This design was run with modified .lib files in place of the original ASAP7 PDK's. Gate delays, capacitances and power were changed (see the excerpt below), so these are not the results of the original ASAP7. The PDK's .lef, .gds and wire RC files are unchanged.

$ cat config.mk
export PLATFORM = asap7
export DESIGN_NAME = mem_access_unit
export DESIGN_NICKNAME = d
export VERILOG_FILES = /design/src/rtl/mem_access_unit.sv
export SDC_FILE = /design/constraint.sdc
export NUM_CORES = 1
export LEC_CHECK = 0
export BC_NLDM_LIB_FILES = /design/modified/asap7sc7p5t_AO_RVT_FF_nldm_211120.lib /design/modified/asap7sc7p5t_INVBUF_RVT_FF_nldm_220122.lib /design/modified/asap7sc7p5t_OA_RVT_FF_nldm_211120.lib /design/modified/asap7sc7p5t_SIMPLE_RVT_FF_nldm_211120.lib /design/modified/asap7sc7p5t_SEQ_RVT_FF_nldm_220123.lib
export BUFFER_PORTS_ARGS = -buffer_cell BUFx2_ASAP7_75t_R
export CAP_MARGIN = 40
export CORE_MARGIN = 1.2
export CORE_UTILIZATION = 45
export CORNER = BC
export CTS_CLUSTER_DIAMETER = 50
export DETAILED_ROUTE_END_ITERATION = 12
export PLACE_DENSITY = 0.77
export SLEW_MARGIN = 5
export SYNTH_ARGS = -nofsm -noshare
export SYNTH_HDL_FRONTEND = slang
export SYNTH_SLANG_ARGS = --single-unit
export TNS_END_PERCENT = 20
$ cat constraint.sdc
# times in ps, capacitances in fF
create_clock -name clk -period 180 [get_ports clk]
set_clock_uncertainty 15 [all_clocks]
set_input_delay 9 -clock clk [delete_from_list [all_inputs] [get_ports clk]]
set_output_delay 9 -clock clk [all_outputs]
set_load 0.5 [all_outputs]
$ cat src/rtl/mem_access_unit.sv
// mem_access_unit: MEM-stage load/store unit for the pipelined MIPS core.
// Converts byte/half/word loads and stores into word accesses on a
// big-endian, word-wide data memory. Sub-word stores use a two-cycle
// read-modify-write (IDLE -> RMW_WR). Load results are extended and
// registered toward writeback.
// Optional feature: define MEM_ALIGN_CHECK_EN to reject misaligned half/word
// accesses with a one-cycle align_err pulse. Without it, misaligned offsets
// are masked down to the natural alignment.
module mem_access_unit #(
    parameter int ADDR_W = 32
) (
    input  logic              clk,
    input  logic              rst_n,
    input  logic              req_valid,
    input  logic              req_rd,
    input  logic              req_wr,
    input  logic [1:0]        req_size,
    input  logic              req_unsigned,
    input  logic [ADDR_W-1:0] req_addr,
    input  logic [31:0]       req_wdata,
    output logic              req_ready,
    output logic [ADDR_W-1:0] mem_addr,
    output logic              mem_read,
    output logic              mem_write,
    output logic [31:0]       mem_wdata,
    input  logic [31:0]       mem_rdata,
    output logic              wb_valid,
    output logic [31:0]       wb_data,
    output logic              align_err
);

    localparam logic [0:0] S_IDLE   = 1'b0;
    localparam logic [0:0] S_RMW_WR = 1'b1;

    logic [0:0]        state_q, state_d;
    logic [ADDR_W-1:0] addr_q, addr_d;
    logic [31:0]       merge_q, merge_d;
    logic              wb_valid_q, wb_valid_d;
    logic [31:0]       wb_data_q, wb_data_d;
    logic              align_err_q, align_err_d;

    logic              is_half, is_word;
    logic              misalign, do_store, do_load, reject;
    logic [1:0]        off;
    logic [ADDR_W-1:0] word_addr;
    logic [7:0]        rd_byte;
    logic [15:0]       rd_half;
    logic [31:0]       load_val;
    logic [31:0]       merged;

    assign is_half   = (req_size == 2'b01);
    assign is_word   = req_size[1];
    assign word_addr = {req_addr[ADDR_W-1:2], 2'b00};

`ifdef MEM_ALIGN_CHECK_EN
    assign misalign = (is_half & req_addr[0]) | (is_word & (req_addr[1:0] != 2'b00));
`else
    assign misalign = 1'b0;
`endif

    // Offset forced to natural alignment; only matters when the check is off.
    assign off = is_word ? 2'b00 : (is_half ? {req_addr[1], 1'b0} : req_addr[1:0]);

    // A store wins when rd and wr are both set.
    assign do_store = req_valid & req_wr & ~misalign;
    assign do_load  = req_valid & req_rd & ~req_wr & ~misalign;
    assign reject   = req_valid & (req_rd | req_wr) & misalign;

    // Big-endian lane extraction for loads and lane replacement for sub-word stores.
    always_comb begin
        // NOTE: every variable gets a default first so no path infers a latch.
        rd_byte = mem_rdata[31:24];
        merged  = mem_rdata;
        case (off)
            2'd0: rd_byte = mem_rdata[31:24];
            2'd1: rd_byte = mem_rdata[23:16];
            2'd2: rd_byte = mem_rdata[15:8];
            default: rd_byte = mem_rdata[7:0];
        endcase
        rd_half = off[1] ? mem_rdata[15:0] : mem_rdata[31:16];

        if (is_word) begin
            load_val = mem_rdata;
        end else if (is_half) begin
            load_val = {{16{~req_unsigned & rd_half[15]}}, rd_half};
        end else begin
            load_val = {{24{~req_unsigned & rd_byte[7]}}, rd_byte};
        end

        if (is_half) begin
            if (off[1]) merged[15:0]  = req_wdata[15:0];
            else        merged[31:16] = req_wdata[15:0];
        end else begin
            case (off)
                2'd0: merged[31:24] = req_wdata[7:0];
                2'd1: merged[23:16] = req_wdata[7:0];
                2'd2: merged[15:8]  = req_wdata[7:0];
                default: merged[7:0] = req_wdata[7:0];
            endcase
        end
    end

    // Request sequencing: memory strobes, handshake and next-state values.
    always_comb begin
        state_d     = state_q;
        addr_d      = addr_q;
        merge_d     = merge_q;
        wb_valid_d  = 1'b0;
        wb_data_d   = wb_data_q;
        align_err_d = 1'b0;
        mem_read    = 1'b0;
        mem_write   = 1'b0;
        req_ready   = 1'b0;
        mem_addr    = word_addr;
        mem_wdata   = req_wdata;

        case (state_q)
            S_IDLE: begin
                req_ready   = 1'b1;
                align_err_d = reject;
                if (do_store) begin
                    if (is_word) begin
                        mem_write = 1'b1;
                    end else begin
                        mem_read  = 1'b1;
                        req_ready = 1'b0;
                        merge_d   = merged;
                        addr_d    = word_addr;
                        state_d   = S_RMW_WR;
                    end
                end else if (do_load) begin
                    mem_read   = 1'b1;
                    wb_valid_d = 1'b1;
                    wb_data_d  = load_val;
                end
            end
            S_RMW_WR: begin
                // Inputs are ignored here; the merged word was captured last cycle.
                mem_write = 1'b1;
                mem_addr  = addr_q;
                mem_wdata = merge_q;
                req_ready = 1'b1;
                state_d   = S_IDLE;
            end
            default: state_d = S_IDLE;
        endcase

        // Reset also gates the strobes, so a write pending in RMW_WR is dropped.
        if (!rst_n) begin
            mem_read  = 1'b0;
            mem_write = 1'b0;
            req_ready = 1'b0;
        end
    end

    // State and result registers.
    always_ff @(posedge clk or negedge rst_n) begin
        if (!rst_n) begin
            state_q     <= S_IDLE;
            addr_q      <= '0;
            merge_q     <= '0;
            wb_valid_q  <= 1'b0;
            wb_data_q   <= '0;
            align_err_q <= 1'b0;
        end else begin
            // NOTE: non-blocking assignments so all registers update from pre-edge values.
            state_q     <= state_d;
            addr_q      <= addr_d;
            merge_q     <= merge_d;
            wb_valid_q  <= wb_valid_d;
            wb_data_q   <= wb_data_d;
            align_err_q <= align_err_d;
        end
    end

    assign wb_valid  = wb_valid_q;
    assign wb_data   = wb_data_q;
    assign align_err = align_err_q;

endmodule

$ cat asap7_excerpts/config.mk
# Some lines of asap7/config.mk
# The design's config.mk overrides what is set with ?=.
export DONT_USE_CELLS          = *x1p*_ASAP7* *xp*_ASAP7*
export DONT_USE_CELLS          += SDF* ICG*
export MIN_ROUTING_LAYER       ?= M2
export MIN_CLK_ROUTING_LAYER   ?= M4
export MAX_ROUTING_LAYER       ?= M7
$ cat asap7_excerpts/tech.lef
# Some lines of asap7/lef/asap7_tech_1x_201209.lef
LAYER M2
  TYPE ROUTING ;
  DIRECTION HORIZONTAL ;
  WIDTH 0.018 ;
  PITCH 0.045 0.036 ;
END M2
LAYER M3
  TYPE ROUTING ;
  DIRECTION VERTICAL ;
  PITCH 0.036 ;
  WIDTH 0.018 ;
END M3
LAYER M4
  TYPE ROUTING ;
  DIRECTION HORIZONTAL ;
  PITCH 0.048 ;
  WIDTH 0.024 ;
END M4
LAYER M5
  TYPE ROUTING ;
  DIRECTION VERTICAL ;
  PITCH 0.048 ;
  WIDTH 0.024 ;
END M5
LAYER M6
  TYPE ROUTING ;
  DIRECTION HORIZONTAL ;
  PITCH 0.064 ;
  WIDTH 0.032 ;
END M6
LAYER M7
  TYPE ROUTING ;
  DIRECTION VERTICAL ;
  PITCH 0.064 ;
  WIDTH 0.032 ;
  TYPE ROUTING ;
  DIRECTION VERTICAL ;
END M7
# Some lines of asap7/lef/asap7sc7p5t_28_R_1x_220121a.lef
SITE asap7sc7p5t
  CLASS CORE ;
  SIZE 0.054 BY 0.270 ;
END asap7sc7p5t
$ cat asap7_excerpts/setRC.tcl
# Some lines of asap7/setRC.tcl
# kohm/um and fF/um, for estimates until the routed wires are extracted.
set_layer_rc -layer M2 -resistance 4.62311E-02 -capacitance 1.84542E-01
set_layer_rc -layer M3 -resistance 3.63251E-02 -capacitance 1.53955E-01
set_layer_rc -layer M4 -resistance 2.03083E-02 -capacitance 1.89434E-01
set_layer_rc -layer M5 -resistance 1.93005E-02 -capacitance 1.71593E-01
set_layer_rc -layer M6 -resistance 1.18619E-02 -capacitance 1.76146E-01
set_layer_rc -layer M7 -resistance 1.25311E-02 -capacitance 1.47030E-01
set_wire_rc -signal -resistance 3.23151E-02 -capacitance 1.73323E-01
set_wire_rc -clock -resistance 5.13971E-02 -capacitance 1.44549E-01
$ cat asap7_excerpts/modified/cells.lib
/* modified .lib (not the original values) */
/* Excerpt of the modified library that the flow read. It holds, for a selection of cell families,
   the type with the most total area after synthesis of the first run. It also covers part of the
   worst setup path after layout of the first run. Delay tables are given for some arcs of that
   path, cut to the rows and columns near its slews and loads. Of an arc's conditions, only those
   that set its delay on the path are kept. Further tables are examples, with their first few index
   points only. All files have the units and conditions of the first. Everything else is left out.
   */
/* /design/modified/asap7sc7p5t_AO_RVT_FF_nldm_211120.lib (modified) */
library (asap7sc7p5t_AO_RVT_FF_nldm_211120) {
  delay_model : table_lookup;
  capacitive_load_unit (1,ff);
  leakage_power_unit : "1pW";
  time_unit : "1ps";
  voltage_unit : "1V";
  nom_voltage : 0.77;
  lu_table_template (delay_template_7x7_x1) {
    variable_1 : input_net_transition;
    variable_2 : total_output_net_capacitance;
  }
  power_lut_template (power_template_7x7_x1) {
    variable_1 : input_transition_time;
    variable_2 : total_output_net_capacitance;
  }
  cell (AO21x1_ASAP7_75t_R) {
    area : 0.08748;
    leakage_power () {
      value : 77.0942;
    }
    pin (Y) {
      direction : output;
      function : "(A1 * A2) + (B)";
      timing () {
        related_pin : "B";
        timing_sense : positive_unate;
        timing_type : combinational;
        when : "(!A1 * A2)";
        cell_fall (delay_template_7x7_x1) {
          index_1 ("5, 10, 20");
          index_2 ("0.72, 1.44");
          values ( \
            "9.29126, 10.6447", \
            "9.98243, 11.3369", \
            "11.2774, 12.6453" \
          );
        }
      }
      internal_power () {
        related_pin : "B";
        when : "(!A1 * !A2)";
        rise_power (power_template_7x7_x1) {
          index_1 ("5, 10");
          index_2 ("0.72, 1.44, 2.88");
          values ( \
            "0.0946679, 0.0991215, 0.102984", \
            "0.0901223, 0.093787, 0.0977846" \
          );
        }
      }
    }
    pin (A1) {
      direction : input;
      capacitance : 0.694409;
    }
    pin (A2) {
      direction : input;
      capacitance : 0.710274;
    }
    pin (B) {
      direction : input;
      capacitance : 0.710599;
    }
  }
}
/* /design/modified/asap7sc7p5t_INVBUF_RVT_FF_nldm_220122.lib (modified) */
library (asap7sc7p5t_INVBUF_RVT_FF_nldm_211120) {
  lu_table_template (delay_template_7x7_x1) {
    variable_1 : input_net_transition;
    variable_2 : total_output_net_capacitance;
  }
  cell (BUFx24_ASAP7_75t_R) {
    area : 0.4374;
    pin (Y) {
      direction : output;
      function : "A";
      timing () {
        related_pin : "A";
        timing_sense : positive_unate;
        timing_type : combinational;
        cell_rise (delay_template_7x7_x1) {
          index_1 ("5, 10");
          index_2 ("46.08, 92.16");
          values ( \
            "19.5391, 25.8323", \
            "20.8124, 27.0975" \
          );
        }
      }
    }
    pin (A) {
      direction : input;
      capacitance : 2.78986;
    }
  }
  cell (BUFx2_ASAP7_75t_R) {
    area : 0.0729;
    leakage_power () {
      value : 86.9786;
    }
    pin (Y) {
      direction : output;
      function : "A";
    }
    pin (A) {
      direction : input;
      capacitance : 0.617435;
    }
  }
  cell (BUFx6f_ASAP7_75t_R) {
    area : 0.1458;
    pin (Y) {
      direction : output;
      function : "A";
      timing () {
        related_pin : "A";
        timing_sense : positive_unate;
        timing_type : combinational;
        cell_rise (delay_template_7x7_x1) {
          index_1 ("10, 20");
          index_2 ("5.76, 11.52");
          values ( \
            "11.7007, 14.0594", \
            "13.7701, 16.139" \
          );
        }
      }
    }
    pin (A) {
      direction : input;
      capacitance : 1.42648;
    }
  }
  cell (INVx1_ASAP7_75t_R) {
    area : 0.04374;
    leakage_power () {
      value : 27.7238;
    }
    pin (Y) {
      direction : output;
      function : "!A";
      timing () {
        related_pin : "A";
        timing_sense : negative_unate;
        timing_type : combinational;
        cell_rise (delay_template_7x7_x1) {
          index_1 ("5, 10");
          index_2 ("0.72, 1.44");
          values ( \
            "3.14032, 4.33438", \
            "4.03397, 5.35117" \
          );
        }
      }
    }
    pin (A) {
      direction : input;
      capacitance : 0.970877;
    }
  }
}
/* /design/modified/asap7sc7p5t_OA_RVT_FF_nldm_211120.lib (modified) */
library (asap7sc7p5t_OA_RVT_FF_nldm_211120) {
  lu_table_template (delay_template_7x7_x1) {
    variable_1 : input_net_transition;
    variable_2 : total_output_net_capacitance;
  }
  cell (OA211x2_ASAP7_75t_R) {
    area : 0.11664;
    leakage_power () {
      value : 165.904;
    }
    pin (Y) {
      direction : output;
      function : "(A1 * B * C) + (A2 * B * C)";
      timing () {
        related_pin : "A1";
        timing_sense : positive_unate;
        timing_type : combinational;
        cell_rise (delay_template_7x7_x1) {
          index_1 ("5, 10, 20");
          index_2 ("1.44, 2.88, 5.76");
          values ( \
            "16.6487, 19.1294, 23.2265", \
            "17.8697, 20.268, 24.3849", \
            "20.2204, 22.677, 26.7783" \
          );
        }
      }
    }
    pin (A1) {
      direction : input;
      capacitance : 0.633164;
    }
    pin (A2) {
      direction : input;
      capacitance : 0.66739;
    }
    pin (B) {
      direction : input;
      capacitance : 0.51131;
    }
    pin (C) {
      direction : input;
      capacitance : 0.523295;
    }
  }
}
/* /design/modified/asap7sc7p5t_SIMPLE_RVT_FF_nldm_211120.lib (modified) */
library (asap7sc7p5t_SIMPLE_RVT_FF_nldm_250407) {
  lu_table_template (delay_template_7x7) {
    variable_1 : input_net_transition;
    variable_2 : total_output_net_capacitance;
  }
  power_lut_template (power_template_7x7) {
    variable_1 : input_transition_time;
    variable_2 : total_output_net_capacitance;
  }
  cell (AND2x2_ASAP7_75t_R) {
    area : 0.08748;
    cell_leakage_power : 94.1312;
    leakage_power () {
      value : 94.1312;
    }
    pin (Y) {
      direction : output;
      function : "(A * B)";
      timing () {
        related_pin : "A";
        timing_sense : positive_unate;
        timing_type : combinational;
        cell_rise (delay_template_7x7) {
          index_1 ("5, 10, 20");
          index_2 ("1.44, 2.88");
          values ( \
            "8.06289, 9.4435", \
            "8.60107, 9.98036", \
            "9.56153, 10.9481" \
          );
        }
      }
    }
    pin (A) {
      direction : input;
      capacitance : 0.83698;
    }
    pin (B) {
      direction : input;
      capacitance : 0.853976;
    }
  }
  cell (NAND2x1_ASAP7_75t_R) {
    area : 0.08748;
    cell_leakage_power : 108.074;
    leakage_power () {
      value : 108.074;
    }
    pin (Y) {
      direction : output;
      function : "(!A) + (!B)";
      timing () {
        related_pin : "A";
        timing_sense : negative_unate;
        timing_type : combinational;
        cell_rise (delay_template_7x7) {
          index_1 ("5, 10");
          index_2 ("0.72, 1.44");
          values ( \
            "7.36719, 9.26934", \
            "8.92428, 10.8378" \
          );
        }
      }
    }
    pin (A) {
      direction : input;
      capacitance : 1.48899;
    }
    pin (B) {
      direction : input;
      capacitance : 1.49116;
    }
  }
  cell (NOR2x1_ASAP7_75t_R) {
    area : 0.08748;
    cell_leakage_power : 37.6158;
    leakage_power () {
      value : 37.6158;
    }
    pin (Y) {
      direction : output;
      function : "(!A * !B)";
      timing () {
        related_pin : "A";
        timing_sense : negative_unate;
        timing_type : combinational;
        cell_fall (delay_template_7x7) {
          index_1 ("40, 80");
          index_2 ("0.72, 1.44, 2.88");
          values ( \
            "9.84174, 11.9761, 15.5111", \
            "12.8239, 15.5659, 20.2331" \
          );
        }
      }
      internal_power () {
        related_pin : "B";
        rise_power (power_template_7x7) {
          index_1 ("5, 10");
          index_2 ("0.72, 1.44");
          values ( \
            "0.326355, 0.333897", \
            "0.31797, 0.324224" \
          );
        }
      }
    }
    pin (A) {
      direction : input;
      capacitance : 1.20928;
    }
    pin (B) {
      direction : input;
      capacitance : 1.22565;
    }
  }
  cell (OR3x1_ASAP7_75t_R) {
    area : 0.08748;
    cell_leakage_power : 84.4558;
    leakage_power () {
      value : 84.4558;
    }
    pin (Y) {
      direction : output;
      function : "(A) + (B) + (C)";
      timing () {
        related_pin : "A";
        timing_sense : positive_unate;
        timing_type : combinational;
        cell_rise (delay_template_7x7) {
          index_1 ("5, 10, 20");
          index_2 ("0.72, 1.44");
          values ( \
            "5.69175, 6.87768", \
            "6.49355, 7.68098", \
            "7.58875, 8.79328" \
          );
        }
      }
    }
    pin (A) {
      direction : input;
      capacitance : 0.784434;
    }
    pin (B) {
      direction : input;
      capacitance : 0.735824;
    }
    pin (C) {
      direction : input;
      capacitance : 0.775522;
    }
  }
  cell (TIEHIx1_ASAP7_75t_R) {
    area : 0.04374;
    cell_leakage_power : 1.29727;
    leakage_power () {
      value : 1.29727;
    }
    pin (H) {
      direction : output;
      function : "1";
    }
  }
}
/* /design/modified/asap7sc7p5t_SEQ_RVT_FF_nldm_220123.lib (modified) */
library (asap7sc7p5t_SEQ_RVT_FF_nldm_220123) {
  lu_table_template (delay_template_7x7) {
    variable_1 : input_net_transition;
    variable_2 : total_output_net_capacitance;
  }
  power_lut_template (passive_power_template_7x1) {
    variable_1 : input_transition_time;
  }
  cell (DFFASRHQNx1_ASAP7_75t_R) {
    area : 0.37908;
    leakage_power () {
      value : 249.779;
    }
    pin (QN) {
      direction : output;
      function : "IQN";
      timing () {
        related_pin : "CLK";
        timing_sense : non_unate;
        timing_type : rising_edge;
        cell_rise (delay_template_7x7) {
          index_1 ("20, 40, 80");
          index_2 ("1.44, 2.88, 5.76");
          values ( \
            "29.5081, 33.3571, 39.7453", \
            "32.0997, 35.9498, 42.3375", \
            "35.4988, 39.3465, 45.7303" \
          );
        }
      }
    }
    pin (CLK) {
      direction : input;
      capacitance : 0.623908;
      internal_power () {
        when : "(!D * !RESETN * !SETN * !QN)";
        rise_power (passive_power_template_7x1) {
          index_1 ("5, 10, 20");
          values ( \
            "0.337845, 0.332957, 0.328222" \
          );
        }
      }
    }
    pin (D) {
      direction : input;
      capacitance : 0.773052;
    }
    pin (RESETN) {
      direction : input;
      capacitance : 0.995607;
    }
    pin (SETN) {
      direction : input;
      capacitance : 1.44393;
    }
    ff (IQN,IQNN) {
      clear : "!SETN";
      clocked_on : "CLK";
      next_state : "!D";
      preset : "!RESETN";
    }
  }
}
# results with the modified .lib
# Word-level counts from Yosys, hierarchy flattened

Cells that the tools add are included.
W data, S select, Z words.

Eq/ne operators: 3
Multiplexer cells: 31
Bitwise gates (word level): 10
Reduce and logical (&&, ||, !) cells: 4

Operators by type and width:

| operator             | count |
|---|---|
| $mux W32             | 5 |
| $mux W16             | 3 |
| $mux W8              | 4 |
| $pmux W8 S3          | 1 |
| $mux W1              | 14 |
| $pmux W1 S2          | 3 |
| $reduce_and A3 Y1    | 2 |
| $and A1 B1 Y1        | 5 |
| $not A1 Y1           | 5 |
| $eq A2 B1 Y1 const B | 2 |
| $reduce_or A3 Y1     | 1 |
| $eq A2 B2 Y1 const B | 1 |
| $logic_not A2 Y1     | 1 |
| $mux W2              | 1 |

Register bits after elaboration: 96
Output and inout port bits: 101

# Depth between registers and ports, before layout

Gate-level depths: netlist of the first run.

Depth after elaboration: 8
Mapped depth: 8

# Worst setup path before layout of the first run

Ideal clock, no wire load.

Kind: reg2out
Start: reg state_q
End: out mem_read
Data arrival time: 130.0 ps
Setup slack: 26.0 ps
Cell stages (with the launch flop): 8
Path buffers: 3
Cells stage by stage: DFFASRHQNx1 > BUFx2 > INVx2 > OR4x1 > INVx1 > BUFx3 > BUFx3 > OA21x2

Longest elaborated chain between the ends: 2

RTL lines:

| element                | RTL line | text |
|---|---|---|
| start, declared        | 35       | `logic [0:0] state_q, state_d;` |
| start signal, assigned | 167      | `state_q <= state_d;` |
| $mux W1                | 117      | `case (state_q)` |
| $mux W1                | 149      | `if (!rst_n) begin` |
| end, declared          | 23       | `output logic mem_read,` |

No other way between the ends.

# Worst setup path after layout of the first run

Start: reg state_q
End: out mem_wdata[26]

Longest elaborated chain between the ends: 1

RTL lines:

| element       | RTL line | text |
|---|---|---|
| $mux W32      | 117      |  |
| end, declared | 25       | `output logic [31:0] mem_wdata,` |

No other way between the ends.

# The excerpt's cells in the synthesized netlist of the first run

Instances and area:

| cell type                     | count | total area (sq um) |
|---|---|---|
| DFFASRHQNx1                   | 96    | 36.392 |
| AO21x1                        | 138   | 12.072 |
| NOR2x1                        | 94    | 8.223 |
| OA211x2                       | 40    | 4.666 |
| NAND2x1                       | 50    | 4.374 |
| BUFx2                         | 45    | 3.280 |
| INVx1                         | 67    | 2.931 |
| AND2x2                        | 22    | 1.925 |
| OR3x1                         | 10    | 0.875 |
| BUFx6f                        | 4     | 0.583 |
| TIEHIx1                       | 1     | 0.044 |
| types not in the excerpt (19) | 122   | 14.245 |
| all cells                     | 689   | 89.609 |

# Cell delays on the worst setup path of the routed design of the first run

Extracted parasitics: loads include the wires, and delays are computed at the effective capacitance, not at the whole load.

Kind: reg2out
Clock arrival at the launching flip-flop: 40.8 ps

Arc by arc:

| cell type   | arc       | transitions  | input wire delay (ps) | input transition (ps) | fanout | output load (fF) | cell delay (ps) |
|---|---|---|---|---|---|---|---|
| DFFASRHQNx1 | CLK -> QN | rise -> rise | 0.0                   | 21.8                  | 2      | 2.31             | 32.0 |
| BUFx6f      | A -> Y    | rise -> rise | 0.2                   | 16.0                  | 2      | 7.06             | 13.1 |
| BUFx24      | A -> Y    | rise -> rise | 0.4                   | 9.2                   | 31     | 53.95            | 15.1 |
| NOR2x1      | A -> Y    | rise -> fall | 22.1                  | 72.2                  | 1      | 1.19             | 13.9 |
| AO21x1      | B -> Y    | fall -> fall | 0.2                   | 15.6                  | 1      | 0.88             | 11.0 |
| BUFx2       | A -> Y    | fall -> fall | 0.1                   | 5.0                   | 1      | 0.77             | 10.0 |

Data arrival time: 158.9 ps
Data required time: 156.0 ps
Setup slack: -2.9 ps

# results with the modified .lib
==> results.yml, run 1 <==
layout:
  drive_gt1_share_pct: 53.0
  nFillCells: 870
  final_area_sq_um: 140
  fin_nets: 1413
  final_cells: 1416
  fin_util_pct: 72.3
  register_area_sq_um: 36.4
  multi_input_area_sq_um: 46.2
  final_cell_mix: "BUFx2, AO21x1, DFFASRHQNx1, TIEHIx1, NOR2x1"
  antennaDiodeCount: 0
  syn_to_final_growth_pct: 56.0
  layout_commonest_cell: "BUFx2"
global_route:
  grt_max_degree: 62
  globalRouteTotalUtil_pct: 11.9
  grt_pass1_wl_mm: 4.11
  grt_pass1_vias: 7960
  overflow: 0
min_path:
  hold_class: "in -> reg"
timing:
  tightest_slew_ps: 94.3
  clock.fmax_mhz: 5470
  post-route-period-util_pct: 102
  drv_slew: 0
  fin_ws_ps: -2.92
  relSlewSlack_pct: 70.5
  rsz0062_at_grt: "yes"
  fin_hold_ws_ps: -0.100
  hold_viol: 2
  setup_viol: 11
  period_needed_ps: 183
  tns_ps: -15.1
clock_network:
  clock_latency_ps: 41
  cts_tree: "built"
  clk_path_buf_depth: 2
  cts_root_buf: "BUFx4"
  cts_sinks: 96
  htree_levels: 3
  clkSlewWorstSetupHoldPaths_ps: 22
  cts_inserted_buffers: 9
placement:
  gp_congestion: 0.582
  io_buffers: 201
  hpwlAfterDp_mm: 1.81
  placedCellCount: 1051
  placed_area_sq_um: 110
  pre_cts_slack_ps: 18.0
power_and_ir_drop:
  power_mw: 2.43
  ir_drop_mv: 7.40
  power.density_mw_per_mm2: 17400
  cellLeakagePower_nw: 81.4
detailed_routing:
  wl_mm: 3.19
  via_per_inst: 6.83
  drt_iter0_markers: 242
  wl_per_cell_um: 2.25
  wl_m4_um: 516
  postRouteAntennaNets: 0
  dr.pass1.iters: 5
  wl_m3_mm: 1.62
  drt-m2-wl_um: 931
  drc: 0
  routed-via-count: 9668
setup_path:
  required_ps: 156
  worstSetupStartpointType: "flop"
  crit_path_max_fanout: 31
  critical_path_arrival_ps: 159
  critPathCaptureType: "output pin"
  critical_path_class: "reg -> out"
synthesis:
  synth_fa_ha_area_share_pct: 0
  yosysUniqueCellTypes: 30
  synth_compound_area_share_pct: 30.5
  synth-seq-cells: 96
  synth-simple-area-share_pct: 20.2
  synth_comb_area_leader: "compound AO/OA/AOI/OAI gates"
  synthCells: 689
  synth_xor_area_share_pct: 0
  syn-cell-area_sq_um: 89.6
  yosysSeqAreaShare_pct: 40.6
  avgSynthCellArea_sq_um: 0.130
  yosys_warnings: 1
run_status:
  failed_checks: "hold timing, setup timing"
  status: "complete, but fails checks"
floorplanning:
  rows: 51
  die_w_um: 16.5
  start_util_pct: 46.4
  io_pins: 205
  die_area_sq_um: 273
  core_sq_um: 193
  die_h_um: 16.5
job:
  drv_cap: 0
## kinds of logic after synthesis
family | count (synthesis)
other | 2
DFF | 96
buffers and inverters | 127
AOI/OAI and AO/OA | 259
and+or+nand+nor | 205
## synthesized netlist by cell type, drive strengths merged
cell type	count	area (sq um)
AND3	14	1.22
TIELO	1	0.0437
TIEHI	1	0.0437
OAI21	3	0.350
OA21	12	1.22
OA222	1	0.175
OA22	8	1.17
AND2	22	1.92
OAI22	8	1.17
AO221	22	3.21
AND4	2	0.204
AO32	1	0.117
OR3	10	0.875
DFFASRHQN	96	36.4
OR4	4	0.408
OR2	8	0.700
OA211	40	4.67
NAND2	51	4.52
AO22	3	0.394
INV	69	3.06
AOI211	2	0.350
AO21	138	12.1
NOR2	94	8.22
AOI21	21	2.45
BUF	58	4.65
## metal layers
| layer | up-vias | part of all wire [%] | track usage, % |
|---|---|---|---|
| M4 | 142 | 16 | 4.41 |
| M7 | - | 0 | 0 |
| M5 | 0 | 4.0 | 2.75 |
| M3 | 990 | 51 | 24.0 |
| M6 | 0 | 0 | 0 |
| M1 | 3487 | - | - |
| M2 | 5049 | 29 | 26.8 |
## path summary, 6_finish.rpt
kind | from | to | slack, ps | cells after the start
min in group asynchronous | rst_n | merge_q[2]$_DFFE_PN0P_ | 5 | 5
worst max register to register | state_q$_DFF_PN0_ | wb_data[28]$_DFFE_PN0P_ | 3 | 7
worst max-delay path | state_q$_DFF_PN0_ | mem_wdata[26] | -3 | 5
max in group asynchronous | rst_n | wb_data[1]$_DFFE_PN0P_ | 106 | 6
worst min register to register | merge_q[21]$_DFFE_PN0P_ | merge_q[21]$_DFFE_PN0P_ | 11 | 1
worst min-delay path | req_addr[11] | addr_q[11]$_DFFE_PN0P_ | -0.1 | 6
## area by class of cell
class                           count  area share, %
Sequential cell                    96           26.0
Inverter                           69           2.25
Multi-Input combinational cell    464           33.0
Tap cell                          102           2.13
Clock inverter                      2          0.115
Timing Repair Buffer              569           31.8
Tie cell                           99           3.10
Timing Repair inverter              1         0.0417
Clock buffer                       14           1.51
## power by group
part | internal, mW | leakage (nW) | switching, mW
clock network | 0.182 | 1.93 | 0.338
logic | 0.382 | 64.8 | 0.477
registers | 0.899 | 14.7 | 0.155
total | 1.46 | 81.4 | 0.970
## repair_timing
item | CTS | global route
resized for setup | 7 | 30
setup endpoints to repair | 28 | 54
pin swaps | 0 | 23
hold buffers | 215 | 119
cloned | 1 | 7
setup buffers | 2 | 6
hold endpoints to repair | 166 | 80
## critical path, stage by stage (launching register included)
cell         delay (ps)
DFFASRHQNx1          32
BUFx6f               13
BUFx24               15
NOR2x1               14
AO21x1               11
BUFx2                10
## state kept, by name (all words and copies together) (netlist names)
signal    cells
wb_valid      1
addr_q       30
wb_data      32
merge_q      32
state_q       1
(Power assumes the default switching activity.)
==> run 2, diff against run 1 <==
Settings changed: TNS_END_PERCENT 20 to default.
# results with the modified .lib
==> run 2 against run 1 <==
The flow now finishes without violations. Count of clock-buffer cells in the layout unchanged. First-iteration DRC count increased by 30%. Clock power decreased by 0.8%. Critical path type is now reg -> reg. Critical path depth increased by 2. Hold slack improved by 1.3 ps. Register-to-register slack about the same. Design area increased by 0.90%. Final cell count increased by 0.78%. Utilization increased by 0.65 points. Wire length increased by 2.2%. Fmax increased by 2.7%.
==> results.yml, run 2 (synthesized netlist as in run 1, its figures left out) <==
floorplanning:
  die_w_um: 16.5
  core_sq_um: 193
  io_pins: 205
  die_area_sq_um: 273
  rows: 51
  die_h_um: 16.5
  start_util_pct: 46.4
clock_network:
  htree_levels: 3
  clock_latency_ps: 41
  cts_inserted_buffers: 9
  cts_sinks: 96
  clkSlewWorstSetupHoldPaths_ps: 21
  cts_root_buf: "BUFx4"
  clk_path_buf_depth: 2
  cts_tree: "built"
timing:
  hold_viol: 0
  setup_viol: 0
  post-route-period-util_pct: 98.9
  clock.fmax_mhz: 5620
  fin_hold_ws_ps: 1.20
  tightest_slew_ps: 98.2
  relSlewSlack_pct: 69.3
  tns_ps: 0
  drv_slew: 0
  period_needed_ps: 178
global_route:
  grt_pass1_vias: 7960
  globalRouteTotalUtil_pct: 11.9
  grt_pass1_wl_mm: 4.11
  grt_max_degree: 62
  overflow: 0
setup_path:
  r2r_setup_slack_ps: 2
  critPathCaptureType: "flop"
  crit_path_max_fanout: 16
  cp_top_family: "compound AO/OA/AOI/OAI gates"
  max_stage_delay_ps: 32
  critical_path_class: "reg -> reg"
  required_ps: 198
  critPathBufInv: 3
  worstSetupStartpointType: "flop"
  crit_path_cell_trace: "BUFx3 -> INVx2 -> OR4x2 -> OR2x2 -> AOI211x1 -> AO221x1 -> BUFx2"
  setup.worst_path.end: "wb_data[28]$_DFFE_PN0P_"
  worst_path_max_delay_cell: "DFFASRHQNx1"
  startpoint: "state_q$_DFF_PN0_"
  rr_worst_depth: 7
  worst-path-stages: 7
  critical_path_arrival_ps: 196
  timing.rr.start: "state_q$_DFF_PN0_"
  timing.rr.end: "wb_data[28]$_DFFE_PN0P_"
layout:
  antennaDiodeCount: 0
  final_cell_mix: "BUFx2, AO21x1, DFFASRHQNx1, TIEHIx1, NOR2x1"
  nFillCells: 869
  fin_nets: 1424
  fin_util_pct: 73.0
  final_area_sq_um: 141
  drive_gt1_share_pct: 53.4
  layout_commonest_cell: "BUFx2"
  syn_to_final_growth_pct: 57.4
power_and_ir_drop:
  power_mw: 2.44
  power.density_mw_per_mm2: 17300
  cellLeakagePower_nw: 83.2
  ir_drop_mv: 7.50
detailed_routing:
  dr.pass1.iters: 4
  drc: 0
  wl_mm: 3.26
  postRouteAntennaNets: 0
  via_per_inst: 6.79
  wl_per_cell_um: 2.28
  drt_iter0_markers: 315
  routed-via-count: 9686
min_path:
  hold_class: "in -> reg"
  worstHoldStart: "req_addr[20]"
placement:
  gp_congestion: 0.582
  io_buffers: 201
  placed_area_sq_um: 110
  hpwlAfterDp_mm: 1.81
run_status:
  status: "finished, final reports clean"
job:
  drv_cap: 0
[run 2: changes by cell type in the layout (fill, tap and decap cells not counted)]
cell,delta
BUFx10,+1
BUFx6f,+1
BUFx16f,+1
BUFx2,+8
[run 2: worst min-delay path by stage]
stage               slack, ps  cells past startpoint                       to
floorplan                 -17                      0   addr_q[10]$_DFFE_PN0P_
global route               -1                      6   addr_q[20]$_DFFE_PN0P_
finish                      1                      6   addr_q[20]$_DFFE_PN0P_
global placement            5                      1   merge_q[5]$_DFFE_PN0P_
detailed placement          5                      1   merge_q[2]$_DFFE_PN0P_
CTS                       -22                      4  wb_data[10]$_DFFE_PN0P_
[run 2: cell type report]
type                    instances  area [sq um]  area share, %
clock inverters                 2         0.160          0.114
well taps                     102          2.97           2.11
repair buffers                580          45.7           32.4
repair inverters                1        0.0583         0.0413
tie cells                      99          4.33           3.07
multi-input cells             464          46.2           32.8
inverters                      69          3.15           2.23
clock buffers                  14          2.11           1.50
flip-flops and latches         96          36.4           25.8
[run 2: layer usage]
metal / vias to the layer above / routed length (um) / track usage (%)
M3: 945 / 1650 / 24.0
M1: 3509 / - / -
M4: 162 / 513 / 4.41
M5: 0 / 148 / 2.75
M7: - / 0 / 0
M6: 0 / 0 / 0
M2: 5070 / 951 / 26.8
[run 2: metrics by stage]
stage                     setup slack, ps  std cells
final                                1.94       1427
after global routing                -1.06       1427
after CTS                          -0.870       1285
after detailed placement             18.0       1051
after global placement               17.3       1051
after floorplan                      26.0        786
[run 2: report_power, final]
group | switching (mW) | internal (mW) | leakage [nW]
Clock | 0.333 | 0.182 | 1.93
Combinational | 0.481 | 0.384 | 66.6
Sequential | 0.156 | 0.899 | 14.7
[run 2: what timing repair did]
action                     4_1_cts  5_1_grt
hold buffers                   215      119
pin swaps                        0       22
gates resized for setup          7       22
hold endpoints to repair       166       80
setup buffers                    2       15
setup endpoints to repair       28       54
cloned                           1        9
[run 2: worst min-delay path, stage by stage]
cell    delay [ps]
BUFx2            8
BUFx2           10
BUFx2           10
BUFx2           10
AO21x1           9
BUFx2           10
